[config.mk]
export PLATFORM = ihp-sg13g2
export DESIGN_NAME = tick_stepper
export DESIGN_NICKNAME = d
export VERILOG_FILES = /design/src/rtl/tick_stepper.sv
export SDC_FILE = /design/constraint.sdc
export NUM_CORES = 1
export LEC_CHECK = 0
export BUFFER_PORTS_ARGS = -buffer_cell sg13g2_buf_2
export CAP_MARGIN = 30
export CORE_UTILIZATION = 60
export DETAILED_ROUTE_END_ITERATION = 10
export PLACE_DENSITY = 0.82
export SKIP_LAST_GASP = 1
export SLEW_MARGIN = 20
export SYNTH_ARGS = -nofsm -noshare
export SYNTH_HDL_FRONTEND = slang
export SYNTH_SLANG_ARGS = --single-unit
[constraint.sdc]
create_clock -name CLK -period 2.05 [get_ports CLK]
set_input_delay 0 -clock CLK [delete_from_list [all_inputs] [get_ports CLK]]
set_output_delay 0 -clock CLK [all_outputs]
set_load 0.03 [all_outputs]
[src/rtl/tick_stepper.sv]
// rtl/tick_stepper.sv - single-clock prescaled / single-step counter feeding the one-hot display stage
//
// Counts on one clock (CLK): either free-runs, advancing once every TICK_DIV cycles,
// or advances one step per button press. num_valid_o marks the first cycle
// num_o shows each new value.
//
// Parameters:
//   TICK_DIV     prescaler period in CLK cycles (>= 2)
//   COUNT_WIDTH  width of num_o
//   DEB_CYCLES   debounce stability window in CLK cycles (STEP_DEBOUNCE_EN builds only)
//
// Ports:
//   CLK          system clock, sole clock
//   RST_N        asynchronous active-low reset
//   run_i        level: 1 = free-run, 0 = pause
//   dir_i        0 = count up, 1 = count down
//   clear_i      zero the count and prescaler (highest priority below reset)
//   step_i       raw asynchronous button, active-high
//   num_o        current value
//   num_valid_o  one-cycle strobe when num_o changes or is cleared
//   tick_o       one-cycle pulse on each prescaler wrap while running
//
// Build option: define STEP_DEBOUNCE_EN to insert a debouncer between the
// step synchroniser and the edge detector.

module tick_stepper #(
    parameter int TICK_DIV    = 4194304,
    parameter int COUNT_WIDTH = 2,
    parameter int DEB_CYCLES  = 160000
) (
    input  logic                   CLK,
    input  logic                   RST_N,
    input  logic                   run_i,
    input  logic                   dir_i,
    input  logic                   clear_i,
    input  logic                   step_i,
    output logic [COUNT_WIDTH-1:0] num_o,
    output logic                   num_valid_o,
    output logic                   tick_o
);

    localparam int PW = (TICK_DIV > 2) ? $clog2(TICK_DIV) : 1;
    localparam logic [PW-1:0] PRESC_LAST = PW'(TICK_DIV - 1);

    typedef enum logic [1:0] {
        S_PAUSE = 2'd0,
        S_STEP  = 2'd1,
        S_RUN   = 2'd2
    } state_t;

    state_t          state, state_n;
    logic [PW-1:0]   presc, presc_n;
    logic            do_update;
    logic            do_tick;

    logic            step_sync1;
    logic            step_sync2;
    logic            step_level;
    logic            step_prev;
    logic            step_edge;

    // Button synchroniser
    always_ff @(posedge CLK or negedge RST_N) begin
        if (!RST_N) begin
            step_sync1 <= 1'b0;
            step_sync2 <= 1'b0;
        end else begin
            step_sync1 <= step_i;
            step_sync2 <= step_sync1;
        end
    end

`ifdef STEP_DEBOUNCE_EN
    localparam int DW = $clog2(DEB_CYCLES + 1);
    localparam logic [DW-1:0] DEB_LAST = DW'(DEB_CYCLES - 1);

    logic [DW-1:0] deb_cnt;
    logic          deb_level;

    // The level follows sync2 only once the new value has been seen on
    // DEB_CYCLES consecutive edges; any return to the old value restarts.
    always_ff @(posedge CLK or negedge RST_N) begin
        if (!RST_N) begin
            deb_cnt   <= '0;
            deb_level <= 1'b0;
        end else if (step_sync2 != deb_level) begin
            if (deb_cnt == DEB_LAST) begin
                deb_level <= step_sync2;
                deb_cnt   <= '0;
            end else begin
                deb_cnt <= deb_cnt + 1'b1;
            end
        end else begin
            deb_cnt <= '0;
        end
    end

    assign step_level = deb_level;
`else
    assign step_level = step_sync2;
`endif

    always_ff @(posedge CLK or negedge RST_N) begin
        if (!RST_N) begin
            step_prev <= 1'b0;
        end else begin
            step_prev <= step_level;
        end
    end

    assign step_edge = step_level & ~step_prev;

    always_ff @(posedge CLK or negedge RST_N) begin
        if (!RST_N) begin
            state <= S_PAUSE;
            presc <= '0;
        end else begin
            state <= state_n;
            presc <= presc_n;
        end
    end

    always_comb begin
        state_n   = state;
        presc_n   = presc;
        do_update = 1'b0;
        do_tick   = 1'b0;

        case (state)
            S_PAUSE: begin
                presc_n = '0;
                if (run_i) begin
                    state_n = S_RUN;
                end else if (step_edge) begin
                    state_n = S_STEP;
                end
            end
            S_STEP: begin
                presc_n   = '0;
                do_update = 1'b1;
                state_n   = run_i ? S_RUN : S_PAUSE;
            end
            S_RUN: begin
                if (!run_i) begin
                    // Leaving RUN abandons the partial prescale period.
                    state_n = S_PAUSE;
                    presc_n = '0;
                end else if (presc == PRESC_LAST) begin
                    presc_n   = '0;
                    do_update = 1'b1;
                    do_tick   = 1'b1;
                end else begin
                    presc_n = presc + 1'b1;
                end
            end
            default: begin
                state_n = S_PAUSE;
                presc_n = '0;
            end
        endcase

        // Clear swallows any tick or step landing in the same cycle but
        // leaves the state transition alone.
        if (clear_i) begin
            presc_n   = '0;
            do_update = 1'b0;
            do_tick   = 1'b0;
        end
    end

    always_ff @(posedge CLK or negedge RST_N) begin
        if (!RST_N) begin
            num_o       <= '0;
            num_valid_o <= 1'b0;
            tick_o      <= 1'b0;
        end else begin
            if (clear_i) begin
                num_o <= '0;
            end else if (do_update) begin
                num_o <= dir_i ? num_o - 1'b1 : num_o + 1'b1;
            end
            num_valid_o <= clear_i | do_update;
            tick_o      <= do_tick;
        end
    end

endmodule

==> summary.txt, run 1 <==
CTS clk-pin slew, worst paths - 0.05 ns
Xor/xnor cell area share of the yosys netlist - 0.0731
Seq cells post-synth - 31
Hold-fix buffers, CTS - 4
Syn. warnings - 1
Num Clock Sinks - 31
Area of the core - 4350 um^2
CP Class - reg2reg
Final total power - 1080 uW
H-tree levels - 3
CTS Buffer Depth - 2
DP HPWL - 2.80 mm
Crit-path slowest cell - nand4_1
Vias in the first global route - 1130
Die X - 103 um
Min-Delay Path Depth - 5
RSZ-0062 raised after global routing - no
Vias per std cell - 6.45
Postcts setup bufs - 0
Power Density - 360 nW/um^2
Routed vias - 1141
Hold_sp - dir_i
Die Span Y - 103 um
Mean Syn Cell Area - 18.2 um^2
Hold EP - num_o[1]
Final Hold Violating Endpoints - 0
Post-CTS sizing - 0
Max_cap viols - 0
Gpl congestion - 0.454
Combinational family with the most area after synthesis - simple AND/OR/NAND/NOR gates
Final #Nets - 184
Worst-Skew Late Latency - 0.24 ns
Syn Nets - 159
Normalized max-slew margin - 0.825
Worst reg2reg endpoint - presc[19]
Largest net degree at the start of global routing - 9
Overall Global Routing Usage - 0.0556
Period minus WS final - 1.48 ns
Setup violators final - 0
Max FO, Critical Path - 8
Critical Path Start Type - flip-flop
Max frequency - 677 MHz
GR Util Metal4 - 0.00138
First-pass DRT Iterations - 4
Initial antenna violation count - 0
Antenna viol nets, final - 0
WP data required - 2.18 ns
Multiplexer share of the synthesized area - 0.0392
Starting Density - 0.639
Num rows - 17
I/O Buffers - 9
Metal3 GRT Util - 0.0829
CP max stage delay - 0.42 ns
CTS tree - done
Overflow after GRT - 0
Antenna diodes - 0
Sequential area share after synthesis - 0.546
R2R cell count - 4
Worst Tran Pin Value - 0.439 ns
R2r setup slk - 0.57 ns
R2r startpoint - presc[1]
Total Wirelength - 3.78 mm
Die footprint - 10600 um^2
Metal2 usage - 0.147
N_taps - 0
Simple-Gate Fraction of Synth Area - 0.261
Drc violations - 0
Outcome - complete, no violations
Max Clock Skew - 0.00886 ns
Synth cell types - 28
Compound-Gate Fraction of Synth Area - 0.0359
Final Cycle Share - 0.721
TritonCTS Buffers - 9
Mapped Area - 2780 um^2
Post-route setup TNS - 0 ns
Fillers - 202
Max-slew violation count - 0
CP Capture Type - flip-flop
Gate Count Post-Synth - 153
# IOs - 10
Worst Path Arrival - 1.60 ns
Detailed Route Iter0 Violations - 72
Gr busiest metal - Metal2
Global-route wire length before repair - 6.31 mm
Worst-path cell chain - and4_1 -> nand4_1 -> nor3_1 -> mux2_1
Share of layout cells above drive strength 1 - 0.113
Synthesis-to-finish area growth - 7.51%
Most common cell after layout, fill and taps aside - dfrbpq_1
Clock Root Buffer - buf_2
Worst vdd ir - 2.43 mV
Max-fanout violation count - 0
Leak pwr - 0.0994 uW
Commonest cells after routing, fill and taps aside - 31 x dfrbpq_1, 25 x nor2_1, 18 x buf_2
Hold Path Class - in2reg
Per-cell routed wire length - 21.4 um
state kept, by name, indices dropped and copies added (netlist names):
signal,count
num_o,2
num_valid_o,1
presc,22
state,2
step_level,1
step_prev,1
step_sync1,1
tick_o,1
layer usage:
layer   up-vias  share of wire  wire [um]
Metal5        -              0          0
Metal4        0          0.023         86
Metal3       24           0.44       1660
Metal2      522           0.54       2030
Metal1      595              -          -
per-stage QoR:
stage	std cells	utilization	worst slack, ns	area, um^2	hold slack, ns
finish	177	0.687	0.572	2990	0.153
detailed placement	163	0.652	0.579	2840	0.0945
global placement	163	0.652	0.682	2840	0.0922
global route	177	0.687	0.465	2990	0.159
CTS	177	0.687	0.575	2990	0.144
floorplan	153	-	0.962	2780	0.0322
kinds of logic (layout without fill, tap and decap cells):
family | count (synthesis) | after routing
muxes | 6 | 6
xor gates and xnor gates | 14 | 14
buffers and inverters | 14 | 38
AOI/OAI and AO/OA | 10 | 10
DFF | 31 | 31
and+or+nand+nor | 78 | 78
layout make-up:
cell class,instances,area (um^2),area share
clock buffers,9,81.6,0.0273
clock inverters,1,5.44,0.00182
inverters,6,32.7,0.0109
multi-input cells,108,1140,0.381
flip-flops and latches,31,1520,0.508
repair buffers,22,212,0.0710
cell usage after synthesis, drive strengths merged:
| library cell | count | area, um^2 |
|---|---|---|
| nor4 | 6 | 76.2 |
| dfrbpq | 31 | 1520 |
| xnor2 | 7 | 102 |
| nand2 | 9 | 65.3 |
| nor2 | 25 | 181 |
| buf | 8 | 90.7 |
| or4 | 1 | 14.5 |
| nor2b | 2 | 18.1 |
| o21ai | 4 | 36.3 |
| mux2 | 6 | 109 |
| a21o | 2 | 25.4 |
| or3 | 1 | 14.5 |
| nand3b | 3 | 38.1 |
| nand3 | 5 | 45.4 |
| or2 | 1 | 9.07 |
| a21oi | 3 | 27.2 |
| nor3 | 5 | 45.4 |
| xor2 | 7 | 102 |
| nand2b | 1 | 9.07 |
| a22oi | 1 | 10.8 |
| and2 | 7 | 63.5 |
| nand4 | 8 | 87.1 |
| and4 | 4 | 58.1 |
| inv | 6 | 32.7 |
how the worst max path moves through the flow:
stage                         from         to  cells after the start
after floorplan           presc[1]  presc[20]                      6
after global placement    presc[0]  presc[20]                      4
after detailed placement  presc[0]  presc[19]                      4
after CTS                 presc[0]  presc[19]                      4
after global routing      presc[0]  presc[19]                      4
final                     presc[1]  presc[19]                      4
worst max-delay path, delay by kind of cell, from the launching register on:
kind | cells | cell delay, ns
AND/OR/NAND/NOR | 3 | 0.93
flip-flops | 1 | 0.24
multiplexers | 1 | 0.20
report_power, final:
part	switching, uW	internal, uW
clock network	131	87.2
registers	4.16	819
logic	20.8	14.2
No activity file was read; power rests on OpenSTA's default activity.
==> run 2, diff against run 1 <==
--- a/config.mk
+++ b/config.mk
@@ -5,11 +5,12 @@
 export SDC_FILE = /design/constraint.sdc
 export NUM_CORES = 1
 export LEC_CHECK = 0
+export ABC_AREA = 1
 export BUFFER_PORTS_ARGS = -buffer_cell sg13g2_buf_2
 export CAP_MARGIN = 30
-export CORE_UTILIZATION = 60
+export CORE_UTILIZATION = 52
 export DETAILED_ROUTE_END_ITERATION = 10
-export PLACE_DENSITY = 0.82
+export PLACE_DENSITY = 0.76
 export SKIP_LAST_GASP = 1
 export SLEW_MARGIN = 20
 export SYNTH_ARGS = -nofsm -noshare
==> constraint.sdc (replaced) <==
create_clock -name CLK -period 1.3 [get_ports CLK]
set_input_delay 0 -clock CLK [delete_from_list [all_inputs] [get_ports CLK]]
set_output_delay 0 -clock CLK [all_outputs]
set_load 0.03 [all_outputs]
==> run 2 against run 1 <==
The flow now finishes with violations (negative setup slack). Power up 60%. Combinational power up 120%. Synthesized cell count down 9.2%. First-iteration DRC count down 35%. Clock power up 53%. Setup slack worse by 0.97 ns. Highest routed layer unchanged.
==> summary.txt, run 2 <==
Combinational family with the most area after synthesis - simple AND/OR/NAND/NOR gates
Max FO, Critical Path - 4
CTS Buffer Depth - 2
Most common cell after layout, fill and taps aside - dfrbpq_1
Critical Path Start Type - flip-flop
Overflow after GRT - 0
Worst Tran Pin Value - 0.248 ns
I/O Buffers - 9
Commonest cells after routing, fill and taps aside - 30 x dfrbpq_1, 26 x buf_2, 25 x nor2_1
Worst path bufs/invs - 1
Crit-path slowest cell - dfrbpq_2
Synth cell types - 16
Multiplexer share of the synthesized area - 0
Mean Syn Cell Area - 17.1 um^2
Top reg by flops - presc
Min-Delay Path Depth - 0
DP HPWL - 2.46 mm
Antenna diodes - 0
Clock Root Buffer - buf_2
Worst vdd ir - 5.43 mV
Fillers - 183
Syn. warnings - 1
Max-fanout violation count - 0
Setup violators final - 12
Post-Layout Cell Count - 195
Vias in the first global route - 1077
Compound-Gate Fraction of Synth Area - 0.0152
Period minus WS final - 1.69 ns
Leak pwr - 0.104 uW
Final Hold Violating Endpoints - 0
Most frequent cell after synthesis - dfrbpq_1
# IOs - 10
Register area - 1520 um^2
Xor/xnor cell area share of the yosys netlist - 0.00609
Failing checks - negative setup slack
Overall Global Routing Usage - 0.0530
Initial antenna violation count - 0
Outcome - complete, but fails checks
Total Wirelength - 3.53 mm
Gpl congestion - 0.465
Num Clock Sinks - 31
CP Capture Type - flip-flop
Synthesis-to-finish area growth - 25.7%
Normalized max-slew margin - 0.901
Die Span Y - 103 um
Max_cap viols - 0
Dominant synthesized flop cell - dfrbpq_1
N_taps - 0
R2r startpoint - presc[0]
Num rows - 17
RSZ-0062 raised after global routing - yes
Largest regs - presc (22), num_o (2), state (2)
Worst-path cell chain - nand3_1 -> nor3_2 -> nand4_1 -> nor3_2 -> nand4_1 -> nor3_2 -> nand4_1 -> nor3_2 -> nand4_1 -> buf_4 -> nand2_2 -> nand2_1 -> nand2_1
Max-slew violation count - 0
Simple-Gate Fraction of Synth Area - 0.283
First-pass DRT Iterations - 4
TritonCTS Buffers - 9
CTS clk-pin slew, worst paths - 0.05 ns
Synth area leaders - dfrbpq_1 64%, nor2_1 8.5%, nor3_1 8.4%, inv_1 5.3%, nand2_1 4.0%
Number of flip-flops in the largest register - 22
Final Cycle Share - 1.30
CTS tree - done
Per-cell routed wire length - 18.1 um
Die footprint - 10500 um^2
Area of the core - 4320 um^2
WP data required - 1.42 ns
Worst-Skew Late Latency - 0.23 ns
Worst Path Arrival - 1.81 ns
Starting Density - 0.552
Max Clock Skew - 0.00666 ns
R2R cell count - 13
R2r setup slk - -0.39 ns
Detailed Route Iter0 Violations - 47
Antenna viol nets, final - 0
Hold_sp - step_sync1
Global-route wire length before repair - 5.97 mm
Top post-synthesis cells by count - 31 x dfrbpq_1, 28 x nor2_1, 23 x inv_1
Placed cell count - 173
Syn Nets - 145
Die X - 103 um
Power Density - 575 nW/um^2
Hold EP - step_level
Share of Yosys cell area claimed by the top area cell type - 0.637
Worst reg2reg endpoint - num_o[0]
Mapped Area - 2380 um^2
Routed vias - 1072
Gate Count Post-Synth - 139
Final worst-path setup slack - -0.394 ns
CP Class - reg2reg
Synth area leader - dfrbpq_1
Vias per std cell - 5.50
Area occupied by multi-input gates - 789 um^2
Hold_ws - 0.203 ns
CP top delay family - simple AND/OR/NAND/NOR gates
Final Core Density - 0.693
Share of layout cells above drive strength 1 - 0.267
Hold Path Class - reg2reg
Final #Nets - 202
Drc violations - 0
Seq cells post-synth - 31
Sequential area share after synthesis - 0.637
Largest net degree at the start of global routing - 9
H-tree levels - 3
Max frequency - 590 MHz
CP max stage delay - 0.19 ns
==> run 2: changes by cell type after synthesis, sizes merged, moves of 4 or more <==
cell,before,now
buf,8,2
mux2,6,0
xor2,7,1
and4,4,0
nand4,8,4
nand2,9,14
nor4,6,1
xnor2,7,0
and2,7,0
inv,6,23
nor3,5,26
==> run 2: worst max path at each step <==
stage                        start         to  slack (ns)  cells past startpoint
after global placement    presc[2]   num_o[1]       -0.30                     13
after CTS                 presc[0]   num_o[1]       -0.36                     13
after global routing      presc[0]   num_o[1]       -0.62                     13
after floorplan           presc[1]   num_o[0]       -0.53                     12
final                     presc[0]   num_o[0]       -0.39                     13
after detailed placement  presc[2]  presc[21]       -0.35                     13
==> run 2: metal layers <==
metal | routed length (um) | GRT usage
Metal4 | 76 | 0
Metal3 | 1420 | 0.0750
Metal5 | 0 | 0
Metal2 | 2040 | 0.147
==> run 2: logic make-up (layout without fill, tap and decap cells) <==
family	after synthesis	in the layout
XOR/XNOR	1	1
flip-flops	31	31
AND/OR/NAND/NOR	78	78
buffers and inverters	25	81
AO/OA/AOI/OAI	4	4
==> run 2: cell type report <==
class,count,share of cell area
flip-flops and latches,31,0.508
inverters,23,0.0467
repair buffers,48,0.153
multi-input cells,83,0.264
clock buffers,9,0.0273
clock inverters,1,0.00182
==> run 2: timing repair <==
action,in CTS,in global routing
setup buffers,2,5
endpoints found under the hold margin,10,0
gates resized for setup,3,21
hold buffers,6,0
endpoints found under the setup margin,11,15
pin swaps,1,4
==> run 2: through the flow <==
stage | instance area [um^2] | setup slack (ns) | TNS (ns) | total power (uW)
detailed placement | 2670 | -0.349 | -2.65 | 1390
global placement | 2670 | -0.304 | -2.18 | 1390
global route | 2990 | -0.623 | -5.76 | 1780
floorplan | 2390 | -0.526 | -3.54 | 1360
CTS | 2870 | -0.360 | -2.77 | 1730
finish | 2990 | -0.394 | -3.18 | 1720
==> run 2: power breakdown <==
part	total, uW	switching [uW]	internal [uW]
Sequential	1310	8.28	1300
Combinational	78.7	46.0	32.8
Clock	334	196	137
==> run 3, diff against run 2 <==
--- a/config.mk
+++ b/config.mk
@@ -11,6 +11,7 @@
 export CORE_UTILIZATION = 52
 export DETAILED_ROUTE_END_ITERATION = 10
 export PLACE_DENSITY = 0.76
+export RECOVER_POWER = 25
 export SKIP_LAST_GASP = 1
 export SLEW_MARGIN = 20
 export SYNTH_ARGS = -nofsm -noshare
==> run 3 against run 2 <==
The run still ends with negative setup slack unresolved. Global-route usage is the same. Die area is the same. Cell count is the same. Register-to-register slack is essentially flat. Critical path depth is the same.
==> summary.txt, run 3 (same netlist as run 2, synthesis figures left out) <==
CTS Buffer Depth - 2
Final #Nets - 202
Failing checks - negative setup slack
Max FO, Critical Path - 4
Metal3 GRT Util - 0.0750
Max-slew violation count - 0
Wl on Metal2 - 2.04 mm
Worst Tran Pin Value - 0.248 ns
DP HPWL - 2.46 mm
Share of layout cells above drive strength 1 - 0.256
Largest net degree at the start of global routing - 9
Outcome - complete, but fails checks
Final Cycle Share - 1.30
Die X - 103 um
CP Capture Type - flip-flop
Overflow after GRT - 0
Critical Path Start Type - flip-flop
H-tree levels - 3
Normalized max-slew margin - 0.901
# IOs - 10
Seq pwr share - 0.761
Antenna diodes - 0
Max_cap viols - 0
Vias in the first global route - 1077
Internal power - 1470 uW
Worst Path Arrival - 1.81 ns
Final Hold Violating Endpoints - 0
Overall Global Routing Usage - 0.0530
Clk pwr share - 0.194
Setup violators final - 12
Initial antenna violation count - 0
Max-fanout violation count - 0
Die Span Y - 103 um
Global-route wire length before repair - 5.97 mm
Total Wirelength - 3.52 mm
Num rows - 17
I/O Buffers - 9
Final Core Density - 0.692
Final worst-path setup slack - -0.394 ns
Worst vdd ir - 7.14 mV
Area occupied by multi-input gates - 789 um^2
CP Class - reg2reg
Detailed Route Iter0 Violations - 43
WP data required - 1.42 ns
Final total power - 1720 uW
CTS clk-pin slew, worst paths - 0.05 ns
Number of flip-flops in the largest register - 22
Wire length on Metal4 - 75 um
Hold_ws - 0.203 ns
Vias per std cell - 5.48
Per-cell routed wire length - 18.1 um
Starting Density - 0.552
GR Util Metal4 - 0
Gpl congestion - 0.465
Fillers - 185
RSZ-0062 raised after global routing - yes
Routed vias - 1068
Die footprint - 10500 um^2
Max frequency - 590 MHz
Sw power - 250 uW
Commonest cells after routing, fill and taps aside - 30 x dfrbpq_1, 25 x nor2_1, 25 x buf_1
Num Clock Sinks - 31
Gate power share - 0.045
Top reg by flops - presc
Metal3 routed WL - 1.40 mm
Largest regs - presc (22), num_o (2), state (2)
Synthesis-to-finish area growth - 25.5%
Clock Root Buffer - buf_2
Gr busiest metal - Metal2
Register area - 1520 um^2
Drc violations - 0
Hold Path Class - reg2reg
Net Sw Frac - 0.145
N_taps - 0
CTS tree - done
Leak pwr - 0.104 uW
Post-DP Area - 2670 um^2
Post-route cell area - 2990 um^2
Most common cell after layout, fill and taps aside - dfrbpq_1
Period minus WS final - 1.69 ns
TritonCTS Buffers - 9
Max Clock Skew - 0.00695 ns
Power Density - 575 nW/um^2
Worst-Skew Late Latency - 0.23 ns
First-pass DRT Iterations - 4
Area of the core - 4320 um^2
Metal2 usage - 0.147
Antenna viol nets, final - 0
-- run 3: layout make-up --
class / count / share of cell area
Sequential cell: 31 / 0.508
Clock inverter: 1 / 0.00182
Clock buffer: 9 / 0.0273
Inverter: 23 / 0.0467
Timing Repair Buffer: 48 / 0.152
Multi-Input combinational cell: 83 / 0.264
-- run 3: power by group through the flow --
stage / Sequential (uW) / Combinational [uW] / Clock, uW
floorplan: 1340 / 21.5 / 0
detailed placement: 1330 / 65.2 / 0
global placement: 1330 / 64.0 / 0
finish: 1310 / 78.0 / 333
global route: 1310 / 86.0 / 388
CTS: 1310 / 76.4 / 343
-- run 3: final timing paths --
| path | startpoint | end | slack [ns] | depth (start not counted) |
|---|---|---|---|---|
| worst max-delay path | presc[0] | num_o[0] | -0.39 | 13 |
| worst min-delay path | step_sync1 | step_level | 0.20 | 0 |
| worst max register to register | presc[0] | num_o[0] | -0.39 | 13 |
| worst min register to register | step_sync1 | step_level | 0.20 | 0 |
| max in group asynchronous | RST_N | presc[3] | 0.43 | 4 |
| min in group asynchronous | RST_N | state[1] | 0.39 | 2 |
-- run 3: worst max-delay path, stage by stage (launching register included) --
cell,delay [ns]
dfrbpq_2,0.19
nand3_1,0.11
nor3_2,0.10
nand4_1,0.15
nor3_2,0.11
nand4_1,0.15
nor3_2,0.11
nand4_1,0.17
nor3_2,0.12
nand4_1,0.12
buf_4,0.11
nand2_2,0.05
nand2_1,0.06
nand2_1,0.03
-- run 3: per-layer routing --
layer	up-vias	part of all wire
Metal5	-	0
Metal3	14	0.40
Metal4	0	0.021
Metal1	580	-
Metal2	474	0.58
-- run 3: repair_timing --
action,CTS,global route
resized for setup,3,21
endpoints found under the setup margin,11,15
hold endpoints to repair,10,0
setup buffers,2,5
hold buffers,6,0
pin swaps,1,4
-- run 3: metrics by stage --
| stage | TNS, ns | worst slack (ns) | cells |
|---|---|---|---|
| after floorplan | -3.54 | -0.526 | 139 |
| after global placement | -2.18 | -0.304 | 173 |
| after detailed placement | -2.65 | -0.349 | 173 |
| after CTS | -2.77 | -0.360 | 191 |
| after global routing | -5.76 | -0.623 | 195 |
| final | -3.18 | -0.394 | 195 |
